$ cat config.mk
export PLATFORM = asap7
export DESIGN_NAME = game_screen_ctrl
export DESIGN_NICKNAME = d
export VERILOG_FILES = /design/src/rtl/game_screen_ctrl.sv
export SDC_FILE = /design/constraint.sdc
export NUM_CORES = 1
export LEC_CHECK = 0
export BUFFER_PORTS_ARGS = -buffer_cell BUFx2_ASAP7_75t_R
export CORE_MARGIN = 2.5
export CORE_UTILIZATION = 50
export CORNER = BC
export DETAILED_ROUTE_END_ITERATION = 10
export GPL_TIMING_DRIVEN = 0
export PLACE_DENSITY = 0.88
export SYNTH_ARGS = -nofsm -noshare
export SYNTH_HDL_FRONTEND = slang
export SYNTH_SLANG_ARGS = --single-unit
$ cat constraint.sdc
# times in ps, capacitances in fF
create_clock -name clk -period 470 [get_ports clk]
set_clock_uncertainty 20 [all_clocks]
set_input_delay 94 -clock clk [delete_from_list [all_inputs] [get_ports clk]]
set_output_delay 94 -clock clk [all_outputs]
set_load 2 [all_outputs]
$ cat src/rtl/game_screen_ctrl.sv
// Game flow screen sequencer: picks the active screen's rgb, decodes select codes, and blanks on every screen change.
// Optional build macro STAGE_TIMER_EN adds a per-stage frame timer that kills the player when it runs out.
module game_screen_ctrl #(
  parameter int BLANK_FRAMES = 2,
  parameter int STAGE_FRAMES = 3600
) (
  input  logic        clk,
  input  logic        rst,
  input  logic [9:0]  x,
  input  logic [9:0]  y,
  input  logic [4:0]  key_pulse,
  input  logic [1:0]  menu_sel,
  input  logic [1:0]  die1_sel,
  input  logic [1:0]  die2_sel,
  input  logic        dead1,
  input  logic        dead2,
  input  logic        clr1,
  input  logic        clr2,
  input  logic [2:0]  rgb_title,
  input  logic [2:0]  rgb_s1,
  input  logic [2:0]  rgb_d1,
  input  logic [2:0]  rgb_s2,
  input  logic [2:0]  rgb_d2,
  input  logic [2:0]  rgb_clr,
  output logic [2:0]  rgb,
  output logic [2:0]  screen,
  output logic [4:0]  key_out,
  output logic        stage_rst,
  output logic [11:0] time_left
);

  typedef enum logic [2:0] {TITLE = 3'd0, S1 = 3'd1, D1 = 3'd2, S2 = 3'd3, D2 = 3'd4, CLR = 3'd5} screen_t;

  localparam logic [3:0] BLANK_INIT = 4'(BLANK_FRAMES);

  screen_t    screen_q, screen_d, target_q, target_d, dest;
  logic       blanking_q, blanking_d;
  logic [3:0] blank_cnt_q, blank_cnt_d;
  logic       stage_rst_q, stage_rst_d;
  logic       origin_q, origin_d;
  logic       at_origin, frame_tick, trig, timer_dead, scr_bad, blank_done;
  logic [2:0] rgb_sel;

  assign at_origin  = (x == 10'd0) && (y == 10'd0);
  assign frame_tick = at_origin && !origin_q;
  assign scr_bad    = (screen_q > CLR);
  assign blank_done = blanking_q && frame_tick && (blank_cnt_q <= 4'd1);

`ifdef STAGE_TIMER_EN
  localparam logic [11:0] TIMER_INIT = 12'(STAGE_FRAMES);
  logic [11:0] timer_q, timer_d;
  logic        in_stage;

  assign in_stage   = (screen_q == S1) || (screen_q == S2);
  assign timer_dead = !blanking_q && in_stage && frame_tick && (timer_q == 12'd1);
  assign time_left  = timer_q;

  always_comb begin
    timer_d = timer_q;
    if (blank_done && ((target_q == S1) || (target_q == S2)))
      timer_d = TIMER_INIT;
    else if (!blanking_q && in_stage && frame_tick && (timer_q != 12'd0))
      timer_d = timer_q - 12'd1;
  end

  always_ff @(posedge clk or posedge rst) begin
    if (rst) timer_q <= TIMER_INIT;
    else     timer_q <= timer_d;
  end
`else
  assign timer_dead = 1'b0;
  assign time_left  = 12'd0;
`endif

  always_comb begin
    trig = 1'b0;
    dest = screen_q;
    if (!blanking_q) begin
      case (screen_q)
        TITLE: if (menu_sel == 2'b00) begin trig = 1'b1; dest = S1; end
        S1: begin
          if (dead1 || timer_dead) begin trig = 1'b1; dest = D1; end
          else if (clr1)           begin trig = 1'b1; dest = S2; end
        end
        D1: begin
          if (die1_sel == 2'b00)      begin trig = 1'b1; dest = S1; end
          else if (die1_sel == 2'b01) begin trig = 1'b1; dest = TITLE; end
        end
        S2: begin
          if (dead2 || timer_dead) begin trig = 1'b1; dest = D2; end
          else if (clr2)           begin trig = 1'b1; dest = CLR; end
        end
        D2: begin
          if (die2_sel == 2'b00)      begin trig = 1'b1; dest = S2; end
          else if (die2_sel == 2'b01) begin trig = 1'b1; dest = TITLE; end
        end
        CLR: if (key_pulse == 5'h1d) begin trig = 1'b1; dest = TITLE; end
        default: ;
      endcase
    end
  end

  always_comb begin
    screen_d    = screen_q;
    target_d    = target_q;
    blanking_d  = blanking_q;
    blank_cnt_d = blank_cnt_q;
    stage_rst_d = stage_rst_q;
    origin_d    = at_origin;
    if (scr_bad) begin
      // Corrupted screen code: recover straight to the title without blanking.
      screen_d    = TITLE;
      blanking_d  = 1'b0;
      blank_cnt_d = 4'd0;
      stage_rst_d = 1'b0;
    end else if (blanking_q) begin
      if (blank_done) begin
        screen_d    = target_q;
        blanking_d  = 1'b0;
        blank_cnt_d = 4'd0;
        stage_rst_d = 1'b0;
      end else if (frame_tick) begin
        blank_cnt_d = blank_cnt_q - 4'd1;
      end
    end else if (trig) begin
      target_d    = dest;
      blanking_d  = 1'b1;
      blank_cnt_d = BLANK_INIT;
      stage_rst_d = 1'b1;
    end
  end

  always_ff @(posedge clk or posedge rst) begin
    if (rst) begin
      screen_q    <= TITLE;
      target_q    <= TITLE;
      blanking_q  <= 1'b0;
      blank_cnt_q <= 4'd0;
      stage_rst_q <= 1'b0;
      origin_q    <= 1'b0;
    end else begin
      screen_q    <= screen_d;
      target_q    <= target_d;
      blanking_q  <= blanking_d;
      blank_cnt_q <= blank_cnt_d;
      stage_rst_q <= stage_rst_d;
      origin_q    <= origin_d;
    end
  end

  always_comb begin
    case (screen_q)
      TITLE:   rgb_sel = rgb_title;
      S1:      rgb_sel = rgb_s1;
      D1:      rgb_sel = rgb_d1;
      S2:      rgb_sel = rgb_s2;
      D2:      rgb_sel = rgb_d2;
      CLR:     rgb_sel = rgb_clr;
      default: rgb_sel = 3'b111;
    endcase
  end

  assign rgb       = (blanking_q && !scr_bad) ? 3'b000 : rgb_sel;
  assign key_out   = blanking_q ? 5'd0 : key_pulse;
  assign screen    = screen_q;
  assign stage_rst = stage_rst_q;

endmodule

==> out/qor_table.md, run 1 <==
| Metric | Reported | Unit |
|---|---|---|
| Largest cells by area after synthesis | DFFASRHQNx1_ASAP7_75t_R, AND2x2_ASAP7_75t_R, BUFx2_ASAP7_75t_R | - |
| Fraction of final layout cells with drive strength greater than 1 | 50.4 | % |
| Antenna violation net count after detailed routing | 0 | - |
| Number of buffers added for setup after CTS | 0 | - |
| Global-route wire length before repair | 819 | microns |
| Final RePlAce weighted congestion | 0.503 | - |
| Hold/Removal Path Class | reg2reg | - |
| Clock buffers created by TritonCTS | 3 | - |
| Register-to-register setup slack | 236 | ps |
| Count of max-cap constraint violations | 0 | - |
| Kind of start point of the critical path | flip-flop | - |
| Cell area after technology mapping | 17.9 | sq um |
| GR Util All Layers | 5.33 | % |
| Number of storage elements in the synthesis netlist | 13 | - |
| Number of distinct library cell variants in the gate-level netlist after synthesis | 33 | - |
| Fin crit period | 323 | ps |
| Number of buffers inserted for hold repair after clock tree synthesis | 0 | - |
| DIE WIDTH | 11.0 | microns |
| Reg area | 4.93 | sq um |
| Floorplan Core Area | 33.7 | sq um |
| Category of the worst setup path capture point | primary output | - |
| Worst flop-to-flop path endpoint | target_q[2] | - |
| Remaining Overflow, GRT | 0 | - |
| Final setup viols | 0 | - |
| Placement Rows | 21 | - |
| Hold Path Sink | stage_rst | - |
| Power per cell area | 5030 | nW/um^2 |
| Average cell area after synthesis | 0.117 | sq um |
| Library cell with the largest summed area after synthesis | DFFASRHQNx1_ASAP7_75t_R | - |
| Number of levels in the clock H-tree | 1 | - |
| Share of Yosys cell area claimed by the top area cell type | 27.5 | % |
| Cell with the biggest individual delay on the critical path | DFFASRHQNx1_ASAP7_75t_R | - |
| RSZ-0062 raised after global routing | false | - |
| Top-count cell post-synth | AND2x2_ASAP7_75t_R | - |
| Area fraction in and, or, nand and nor cells after synthesis | 33.6 | % |
| Insertion delay to the later sink of the worst-skew pair | 30 | ps |
| FF-to-FF Start | screen[2] | - |
| Area of all placed cells without fillers | 25.2 | sq um |
| Hold-critical path depth | 1 | - |
| Max transition margin | 75.5 | % |
| Accumulated negative setup slack | 0 | ps |
| Number of global-route vias before repair | 1679 | - |
| Pin count of the biggest net entering global routing | 14 | - |
| Placed inst area | 24.9 | sq um |
| Clock tree from TritonCTS | built | - |
| Y dimension of the die | 11.0 | microns |
| Number of inserted filler cells in the final layout | 187 | - |
| Largest family of logic cells by synthesized area | simple AND/OR/NAND/NOR gates | - |
| Gate Count Post-Synth | 153 | - |
| Endpoints failing hold | 0 | - |
| Number of gates resized after cts | 0 | - |
| Die footprint | 121 | sq um |
| First drt pass iteration count | 4 | - |
| Class of the most critical setup path | reg2out | - |
| CP Cell Sequence | BUFx3, INVx2, AND2x2, AO32x1, OR4x1, AND2x2, BUFx2 | - |
| FF-to-FF path depth | 9 | - |
| Reported leakage power | 15.0 | nW |
| Detailed-route via count | 1786 | - |
| Largest stage delay on the critical path | 41 | ps |
| Worst EP arrival | 209 | ps |
| Top-Level Pins | 79 | - |
| Number of DRC violations after detailed-routing iteration 0 | 41 | - |
| Hold Path Origin | stage_rst | - |
| Most used cell along the critical path | AND2x2_ASAP7_75t_R | - |
| Final Cycle Share | 68.8 | % |
| Xor and xnor fraction of the mapped netlist area | 0 | % |
| DR DRC count | 0 | - |
| List of most frequent post-synthesis cells | AND2x2_ASAP7_75t_R, BUFx2_ASAP7_75t_R, DFFASRHQNx1_ASAP7_75t_R, INVx1_ASAP7_75t_R, NAND2x1_ASAP7_75t_R | - |
| VDD IR max | 1.59 | mV |
| Count of input and output buffers | 66 | - |
| Average routed wire per standard cell | 1.93 | microns |
| Total number of yosys warnings | 1 | - |
| Reg clk slew, reported paths | 18 | ps |
| Placed Cells | 284 | - |
| Maximum net fanout on the critical path | 10 | - |
| Number of standard cells in the layout, taps in and fillers out | 288 | - |
| Async set or reset register ratio after synthesis | 100 | % |
| Outcome | complete, no violations | - |
| Maximum clock rate | 3090 | MHz |
| Ant. Diodes | 0 | - |
| Clock sink count | 13 | - |
| Complex-gate fraction of the synthesized area | 25.6 | % |
| Root buffer selected by CTS | BUFx2_ASAP7_75t_R | - |
| Slew Limit Fails | 0 | - |
| Main synth FF type | DFFASRHQNx1_ASAP7_75t_R | - |
| HPWL after DPL | 490 | microns |
| Sequential area share after synthesis | 27.5 | % |
| Effective utilization at floorplan | 53.2 | % |
| Net total in the final layout | 302 | - |
| Area growth, synth to finish | 41.0 | % |
| Max Root-Sink Buffers | 2 | - |
| Area of combinational cells with multiple inputs | 10.6 | sq um |
| Post-synthesis share of cell area spent on full adders, half adders and majority gates | 0 | % |
| Vias per cell | 6.20 | - |
| Fin Hold WS | 18.1 | ps |
| Wire length after detailed routing | 555 | microns |
| Worst slew pin tran | 78.5 | ps |
| Data required time of the critical path | 356 | ps |
| Share of the core filled with cells | 74.9 | % |
## placed cells by master, fill, tap and decap left out, types with 2 or more instances in the layout
cell type / count
AND2x2_ASAP7_75t_R: 17
AND3x1_ASAP7_75t_R: 9
AND4x1_ASAP7_75t_R: 2
AO21x1_ASAP7_75t_R: 11
AO22x1_ASAP7_75t_R: 2
AO32x1_ASAP7_75t_R: 7
AOI21x1_ASAP7_75t_R: 4
BUFx2_ASAP7_75t_R: 86
BUFx3_ASAP7_75t_R: 2
DFFASRHQNx1_ASAP7_75t_R: 13
INVx1_ASAP7_75t_R: 13
NAND2x1_ASAP7_75t_R: 12
NOR2x1_ASAP7_75t_R: 3
OA211x2_ASAP7_75t_R: 3
OA21x2_ASAP7_75t_R: 8
OAI21x1_ASAP7_75t_R: 3
OR3x1_ASAP7_75t_R: 4
OR4x1_ASAP7_75t_R: 7
OR5x1_ASAP7_75t_R: 3
TIEHIx1_ASAP7_75t_R: 13
TIELOx1_ASAP7_75t_R: 12
## metrics by stage
| stage | worst slack [ps] | power, W |
|---|---|---|
| 3_3_place_gp | 162 | 0.000102 |
| 5_1_grt | 139 | 0.000131 |
| 6_report | 147 | 0.000127 |
| 3_5_place_dp | 162 | 0.000103 |
| 2_1_floorplan | 188 | 0.0000852 |
| 4_1_cts | 147 | 0.000127 |
## where the power goes
group	internal (W)	switching [W]	total [W]	leakage, nW
registers	0.0000430	0.00000688	0.0000499	1.44
logic	0.0000295	0.0000230	0.0000525	13.4
clock network	0.0000113	0.0000132	0.0000246	0.174
## registers in the layout (all words and copies together), names as in the netlist
signal and flops:
blank_cnt_q 4, blanking_q 1, origin_q 1, screen 3
stage_rst 1, target_q 3
## cells by family (layout without fill, tap and decap cells)
kind of cell	Yosys count	after routing
AOI/OAI and AO/OA	41	41
other	2	25
and+or+nand+nor	62	62
DFF	13	13
buffers and inverters	35	105
## how the worst max path moves through the flow
stage,startpoint,end,slack [ps],cells past startpoint
final,screen[1],rgb[1],147,7
after global routing,screen[1],rgb[1],139,7
after CTS,screen[2],rgb[1],147,8
after detailed placement,rgb_s2[1],rgb[1],162,6
after global placement,rgb_s2[1],rgb[1],162,6
after floorplan,rgb_s2[1],rgb[1],188,4
## critical path: cells and delay by family (launching register included)
family / cells / cell delay [ps]
AOI/OAI and AO/OA: 1 / 25
buffers and inverters: 3 / 48
DFF: 1 / 41
and+or+nand+nor: 3 / 63
## cell type report
type / count / share of cell area, %
multi-input cells: 103 / 41.9
well taps: 42 / 4.85
clock buffers: 4 / 1.16
plain buffers: 20 / 6.35
flip-flops and latches: 13 / 19.5
inverters: 15 / 2.77
repair buffers: 66 / 19.1
tie cells: 25 / 4.33
## metal layers
layer / global-route usage (%) / up-vias / share of wire, % / wire length (microns)
M4: 6.27 / 43 / 24 / 135
M1: - / 693 / - / -
M3: 8.41 / 170 / 37 / 204
M5: 3.82 / 0 / 12 / 64
M2: 8.51 / 880 / 27 / 151
M6: 0 / 0 / 0 / 0
M7: 0 / - / 0 / 0
Note: power is estimated with default switching activity, not from simulation.
==> run 2, diff against run 1 <==
- CORE_UTILIZATION: 50 -> 42
- PLACE_DENSITY: 0.88 -> 0.79
- clock period: 470 -> 280 ps (I/O delays scaled with it)
==> run 2 against run 1 <==
  * Sequential power grew 69%
  * Register-to-register slack lost 180 ps
  * Final area grew 2.9%
  * Setup slack lost 140 ps
  * Highest routed layer unchanged
  * Die area grew 10%
==> out/qor_table.md, run 2 (same netlist as run 1, synthesis figures left out) <==
| Metric | Reported | Unit | Delta |
|---|---|---|---|
| Outcome | complete, no violations | - |  |
| Slew Limit Fails | 0 | - | unchanged |
| Wire length after detailed routing | 566 | microns | +2.0% |
| Area growth, synth to finish | 45.0 | % |  |
| Antenna violation net count after detailed routing | 0 | - | unchanged |
| Average routed wire per standard cell | 1.91 | microns | -1.1% |
| VDD IR max | 2.46 | mV | +54% |
| Pin count of the biggest net entering global routing | 14 | - | unchanged |
| Worst slew pin tran | 79.3 | ps | +0.793 ps |
| Final RePlAce weighted congestion | 0.512 | - | +1.8% |
| GRT busiest layer | M2 | - |  |
| FF-to-FF Start | screen[2] | - |  |
| Register-to-register setup slack | 51 | ps | -185 ps |
| Top-Level Pins | 79 | - | unchanged |
| Global-route wire length before repair | 850 | microns | +3.8% |
| Reported leakage power | 16.2 | nW | +8.1% |
| Clock sink count | 13 | - | unchanged |
| Worst EP arrival | 196 | ps | -13 ps |
| Maximum clock rate | 3680 | MHz |  |
| Final setup viols | 0 | - | unchanged |
| Reg clk slew, reported paths | 17 | ps | about the same |
| Top register by number of flip-flops | blank_cnt_q | - |  |
| End point of the critical path | rgb[1] | - |  |
| FF-to-FF path depth | 9 | - | unchanged |
| GRT M4 Usage | 5.77 | % | -0.51 points |
| Class of the most critical setup path | reg2out | - |  |
| Floorplan Core Area | 40.2 | sq um | +19% |
| Hold/Removal Path Class | reg2reg | - |  |
| Worst flop-to-flop path endpoint | target_q[2] | - |  |
| Clock tree from TritonCTS | built | - |  |
| Placed Cells | 288 | - | +1.4% |
| Remaining Overflow, GRT | 0 | - | unchanged |
| M3 track utilization from global routing | 7.26 | % | -1.1 points |
| First drt pass iteration count | 2 | - | -2 |
| Fin Hold WS | 18.7 | ps | +0.638 ps |
| Power per cell area | 8170 | nW/um^2 | +62% |
| Fin crit period | 272 | ps |  |
| Vias per cell | 5.85 | - | -5.7% |
| Root buffer selected by CTS | BUFx2_ASAP7_75t_R | - |  |
| Detailed-route via count | 1737 | - | -2.7% |
| GR Util All Layers | 5.02 | % | -0.30 points |
| Insertion delay to the later sink of the worst-skew pair | 30 | ps | about the same |
| Final WS setup | 7.91 | ps | -139 ps |
| Final Cycle Share | 97.2 | % |  |
| DIE WIDTH | 11.5 | microns | +5.0% |
| Effective utilization at floorplan | 44.5 | % | -8.7 points |
| Worst slack at placement | 29.4 | ps | -133 ps |
| Count of max-cap constraint violations | 0 | - | unchanged |
| Y dimension of the die | 11.5 | microns | +5.0% |
| Die footprint | 133 | sq um | +10% |
| Number of global-route vias before repair | 1627 | - | -3.1% |
| Placement Rows | 23 | - | +9.5% |
| Max Root-Sink Buffers | 2 | - | unchanged |
| DR DRC count | 0 | - | unchanged |
| Global Route M2 Usage | 8.72 | % | +0.21 points |
| Clock buffers created by TritonCTS | 3 | - | unchanged |
| HPWL after DPL | 493 | microns | +0.59% |
| Start point of the critical path | screen[1] | - |  |
| Net total in the final layout | 307 | - | +1.7% |
| Category of the worst setup path capture point | primary output | - |  |
| Largest register FFs | 4 | - | unchanged |
| Max transition margin | 75.2 | % | -0.25 points |
| Maximum net fanout on the critical path | 7 | - | -3 |
| Commonest non-fill, non-tap cell in the layout | BUFx2_ASAP7_75t_R | - |  |
| Data required time of the critical path | 204 | ps | -152 ps |
| Kind of start point of the critical path | flip-flop | - |  |
| Number of levels in the clock H-tree | 1 | - | unchanged |
| Fraction of final layout cells with drive strength greater than 1 | 51.8 | % | +1.4 points |
| Number of DRC violations after detailed-routing iteration 0 | 43 | - | +4.9% |
| Endpoints failing hold | 0 | - | unchanged |
| Share of the core filled with cells | 64.5 | % | -10 points |
| Ant. Diodes | 0 | - | unchanged |
| Most frequent cells in the layout | BUFx2_ASAP7_75t_R, AND2x2_ASAP7_75t_R, DFFASRHQNx1_ASAP7_75t_R, TIEHIx1_ASAP7_75t_R | - |  |
| Count of input and output buffers | 66 | - | unchanged |
| Number of buffers inserted for hold repair after clock tree synthesis | 0 | - | unchanged |
| Number of standard cells in the layout, taps in and fillers out | 297 | - | +3.1% |
-- run 2: changes by cell type in the layout (fill, tap and decap cells not counted), sizes merged --
cell and change:
BUF +5
-- run 2: power by group --
group	leakage [nW]	switching (W)	internal (W)
combinational	14.6	0.0000379	0.0000495
sequential	1.44	0.0000118	0.0000723
clock	0.174	0.0000217	0.0000190
-- run 2: stage by stage --
stage	cell area (sq um)	power [W]	TNS, ps
floorplan	18.9	0.000143	0
global route	26.0	0.000221	-0.139
finish	26.0	0.000212	0
CTS	25.7	0.000213	0
global placement	25.1	0.000172	0
detailed placement	25.1	0.000173	0
-- run 2: area by class of cell --
cell class	count	area, sq um
Fill cell	232	14.3
Tap cell	46	1.34
Sequential cell	13	4.93
Timing Repair Buffer	72	5.34
Tie cell	25	1.09
Multi-Input combinational cell	103	10.6
Clock buffer	4	0.292
Buffer	19	1.62
Inverter	15	0.714
-- run 2: routing by layer --
layer  up-vias  share of wire [%]  wire length, microns
M5           0                 12                    69
M3         152                 35                   196
M2         839                 29                   164
M7           -                  0                     0
M6           0                  0                     0
M1         703                  -                     -
M4          43                 24                   135
-- run 2: critical path, cell delays in order (launching register included) --
cell and delay (ps):
DFFASRHQNx1_ASAP7_75t_R 44, BUFx6f_ASAP7_75t_R 17, INVx2_ASAP7_75t_R 10, AND2x4_ASAP7_75t_R 16, AO32x1_ASAP7_75t_R 23, OR4x1_ASAP7_75t_R 26, AND2x2_ASAP7_75t_R 14, BUFx2_ASAP7_75t_R 15
-- run 2: timing repair --
item,4_1_cts,5_1_grt
resized for setup,5,3
setup endpoints to repair,3,3
pin swaps,0,1
setup buffers,2,4
-- run 2: worst min path at each step --
stage / to / cells past startpoint / start
6_report: stage_rst / 1 / stage_rst
5_1_grt: stage_rst / 1 / stage_rst
4_1_cts: stage_rst / 1 / stage_rst
3_5_place_dp: stage_rst / 1 / stage_rst
3_3_place_gp: stage_rst / 1 / stage_rst
2_1_floorplan: stage_rst / 1 / stage_rst
==> run 3, diff against run 2 <==
- CORE_UTILIZATION: 42 -> 46
- PLACE_DENSITY: 0.79 -> 0.82
- clock period: 280 -> 270 ps (I/O delays scaled with it)
==> run 3 against run 2 <==
  * Non-clock buffer count unchanged
  * Final area is 0.34% higher
  * Worst hold slack worse by 0.93 ps
  * Largest cell class unchanged
  * Largest power group unchanged
  * Routed wire length grew 1.6%
  * Setup slack lost 5.1 ps
  * Utilization increased by 6.7 points
  * Global-route usage grew 0.39 points
  * Clock power rose by 5.4%
  * Die area down 5.0%
  * Clock-buffer cell count unchanged
  * Critical path depth did not move
  * Highest routed layer unchanged
  * Via count increased by 2.0%
==> out/qor_table.md, run 3 (same netlist as run 1, synthesis figures left out) <==
| Metric | Reported | Unit | Delta |
|---|---|---|---|
| Pin count of the biggest net entering global routing | 14 | - | unchanged |
| Routed M4 length | 119 | microns | -12% |
| Maximum clock rate | 3740 | MHz |  |
| Final Cycle Share | 99.0 | % |  |
| Number of DRC violations after detailed-routing iteration 0 | 14 | - | -67% |
| Worst slew pin tran | 77.8 | ps | -1.50 ps |
| Global-route wire length before repair | 862 | microns | +1.4% |
| Final RePlAce weighted congestion | 0.516 | - | +0.82% |
| Antenna violation net count after detailed routing | 0 | - | unchanged |
| Vias per cell | 6.00 | - | +2.6% |
| Remaining Overflow, GRT | 0 | - | unchanged |
| Number of inserted filler cells in the final layout | 217 | - | -6.5% |
| Worst EP arrival | 193 | ps | -3 ps |
| Kind of start point of the critical path | flip-flop | - |  |
| GRT busiest layer | M2 | - |  |
| Detailed-route via count | 1771 | - | +2.0% |
| Floorplan Core Area | 36.6 | sq um | -9.1% |
| DR DRC count | 0 | - | unchanged |
| Wire length after detailed routing | 575 | microns | +1.6% |
| Most frequent cells in the layout | BUFx2_ASAP7_75t_R, AND2x2_ASAP7_75t_R, DFFASRHQNx1_ASAP7_75t_R, TIEHIx1_ASAP7_75t_R | - |  |
| Class of the most critical setup path | reg2out | - |  |
| HPWL after DPL | 492 | microns | -0.18% |
| Number of standard cells in the layout, taps in and fillers out | 295 | - | -0.67% |
| Number of levels in the clock H-tree | 1 | - | unchanged |
| GRT M4 Usage | 5.36 | % | -0.40 points |
| GR Util All Layers | 5.41 | % | +0.39 points |
| Insertion delay to the later sink of the worst-skew pair | 31 | ps | about the same |
| Placement Rows | 22 | - | -4.3% |
| VDD IR max | 2.14 | mV | -13% |
| Global Route M2 Usage | 9.08 | % | +0.36 points |
| Routed length on M3 | 223 | microns | +14% |
| Fraction of final layout cells with drive strength greater than 1 | 51.8 | % | unchanged |
| Reg clk slew, reported paths | 17 | ps | about the same |
| Data required time of the critical path | 196 | ps | -8 ps |
| Number of global-route vias before repair | 1722 | - | +5.8% |
| Power per cell area | 8490 | nW/um^2 | +3.8% |
| Top register by number of flip-flops | blank_cnt_q | - |  |
| Die footprint | 126 | sq um | -5.0% |
| First drt pass iteration count | 3 | - | +1 |
| Placed inst area | 25.0 | sq um | -0.23% |
| Count of input and output buffers | 66 | - | unchanged |
| Outcome | complete, no violations | - |  |
| Root buffer selected by CTS | BUFx2_ASAP7_75t_R | - |  |
| Clock sink count | 13 | - | unchanged |
| Placed Cells | 286 | - | -0.69% |
| Area growth, synth to finish | 45.5 | % |  |
| Maximum net fanout on the critical path | 3 | - | -4 |
| Category of the worst setup path capture point | primary output | - |  |
| Reg area | 4.93 | sq um | unchanged |
| Max transition margin | 75.7 | % | +0.47 points |
| Top-Level Pins | 79 | - | unchanged |
| Reported leakage power | 16.5 | nW | +2.0% |
| DIE WIDTH | 11.2 | microns | -2.5% |
| Slew Limit Fails | 0 | - | unchanged |
| Count of max-cap constraint violations | 0 | - | unchanged |
| Final setup viols | 0 | - | unchanged |
| Average routed wire per standard cell | 1.95 | microns | +2.3% |
| Net total in the final layout | 307 | - | unchanged |
| Hold/Removal Path Class | in2async | - |  |
| Fin crit period | 267 | ps |  |
| M3 track utilization from global routing | 8.99 | % | +1.7 points |
| Ant. Diodes | 0 | - | unchanged |
| Clock tree from TritonCTS | built | - |  |
| Overall power consumption | 0.000221 | W | +4.2% |
| Commonest non-fill, non-tap cell in the layout | BUFx2_ASAP7_75t_R | - |  |
| Number of buffers inserted for hold repair after clock tree synthesis | 0 | - | unchanged |
| Y dimension of the die | 11.2 | microns | -2.5% |
| Endpoints failing hold | 0 | - | unchanged |
| Area of combinational cells with multiple inputs | 10.7 | sq um | +0.55% |
| Effective utilization at floorplan | 49.0 | % | +4.5 points |
| RSZ-0062 raised after global routing | true | - |  |
| Largest register FFs | 4 | - | unchanged |
| Wire length on M2 | 157 | microns | -4.3% |
| Clock buffers created by TritonCTS | 3 | - | unchanged |
| Area of all placed cells without fillers | 26.1 | sq um | +0.34% |
| Max Root-Sink Buffers | 2 | - | unchanged |
-- run 3: power breakdown --
| part | leakage [nW] | total [W] | internal [W] | switching, W |
|---|---|---|---|---|
| sequential | 1.44 | 0.0000870 | 0.0000749 | 0.0000121 |
| combinational | 14.9 | 0.0000911 | 0.0000516 | 0.0000396 |
| clock | 0.174 | 0.0000429 | 0.0000197 | 0.0000232 |
| total | 16.5 | 0.000221 | 0.000146 | 0.0000749 |
-- run 3: cell type report --
class | count | share of cell area (%)
multi-input cells | 103 | 41.1
repair buffers | 72 | 20.8
flip-flops and latches | 13 | 18.9
plain buffers | 19 | 6.21
well taps | 44 | 4.92
tie cells | 25 | 4.20
inverters | 15 | 2.80
clock buffers | 4 | 1.12
-- run 3: timing repair --
action	in CTS	in global routing
cloned	0	0
resized for setup	8	4
setup buffers	6	0
setup endpoints to repair	3	2
pin swaps	0	3
-- run 3: path summary, 6_finish.rpt --
kind	slack, ps	depth (start not counted)	end	from
min in group clk	19	1	stage_rst	stage_rst
worst max register to register	34	9	target_q[2]	screen[1]
worst min-delay path	18	2	blank_cnt_q[1]	rst
max in group asynchronous	198	2	target_q[0]	rst
worst min register to register	19	1	stage_rst	stage_rst
worst max-delay path	3	7	rgb[1]	screen[2]
-- run 3: layer usage --
layer  vias to the layer above  part of all wire (%)
M2                         862                    27
M1                         703                     -
M4                          47                    21
M6                           0                     0
M3                         159                    39
M5                           0                    13
M7                           -                     0
-- run 3: through the flow --
| step | util [%] | hold WS (ps) | setup slack [ps] | setup TNS [ps] |
|---|---|---|---|---|
| finish | 71.3 | 17.8 | 2.80 | 0 |
| global route | 71.3 | 18.7 | -1.62 | -2.18 |
| CTS | 70.9 | 18.2 | 0.765 | 0 |
| detailed placement | 68.4 | 19.4 | 22.0 | 0 |
| global placement | 68.4 | 18.4 | 22.1 | 0 |
| floorplan | - | 17.1 | 40.3 | 0 |
-- run 3: critical path, cell delays in order, from the launching register on --
cell	delay, ps
DFFASRHQNx1_ASAP7_75t_R	43
BUFx6f_ASAP7_75t_R	17
BUFx6f_ASAP7_75t_R	13
AND2x4_ASAP7_75t_R	13
AO32x1_ASAP7_75t_R	21
OR4x1_ASAP7_75t_R	25
AND2x2_ASAP7_75t_R	14
BUFx3_ASAP7_75t_R	13
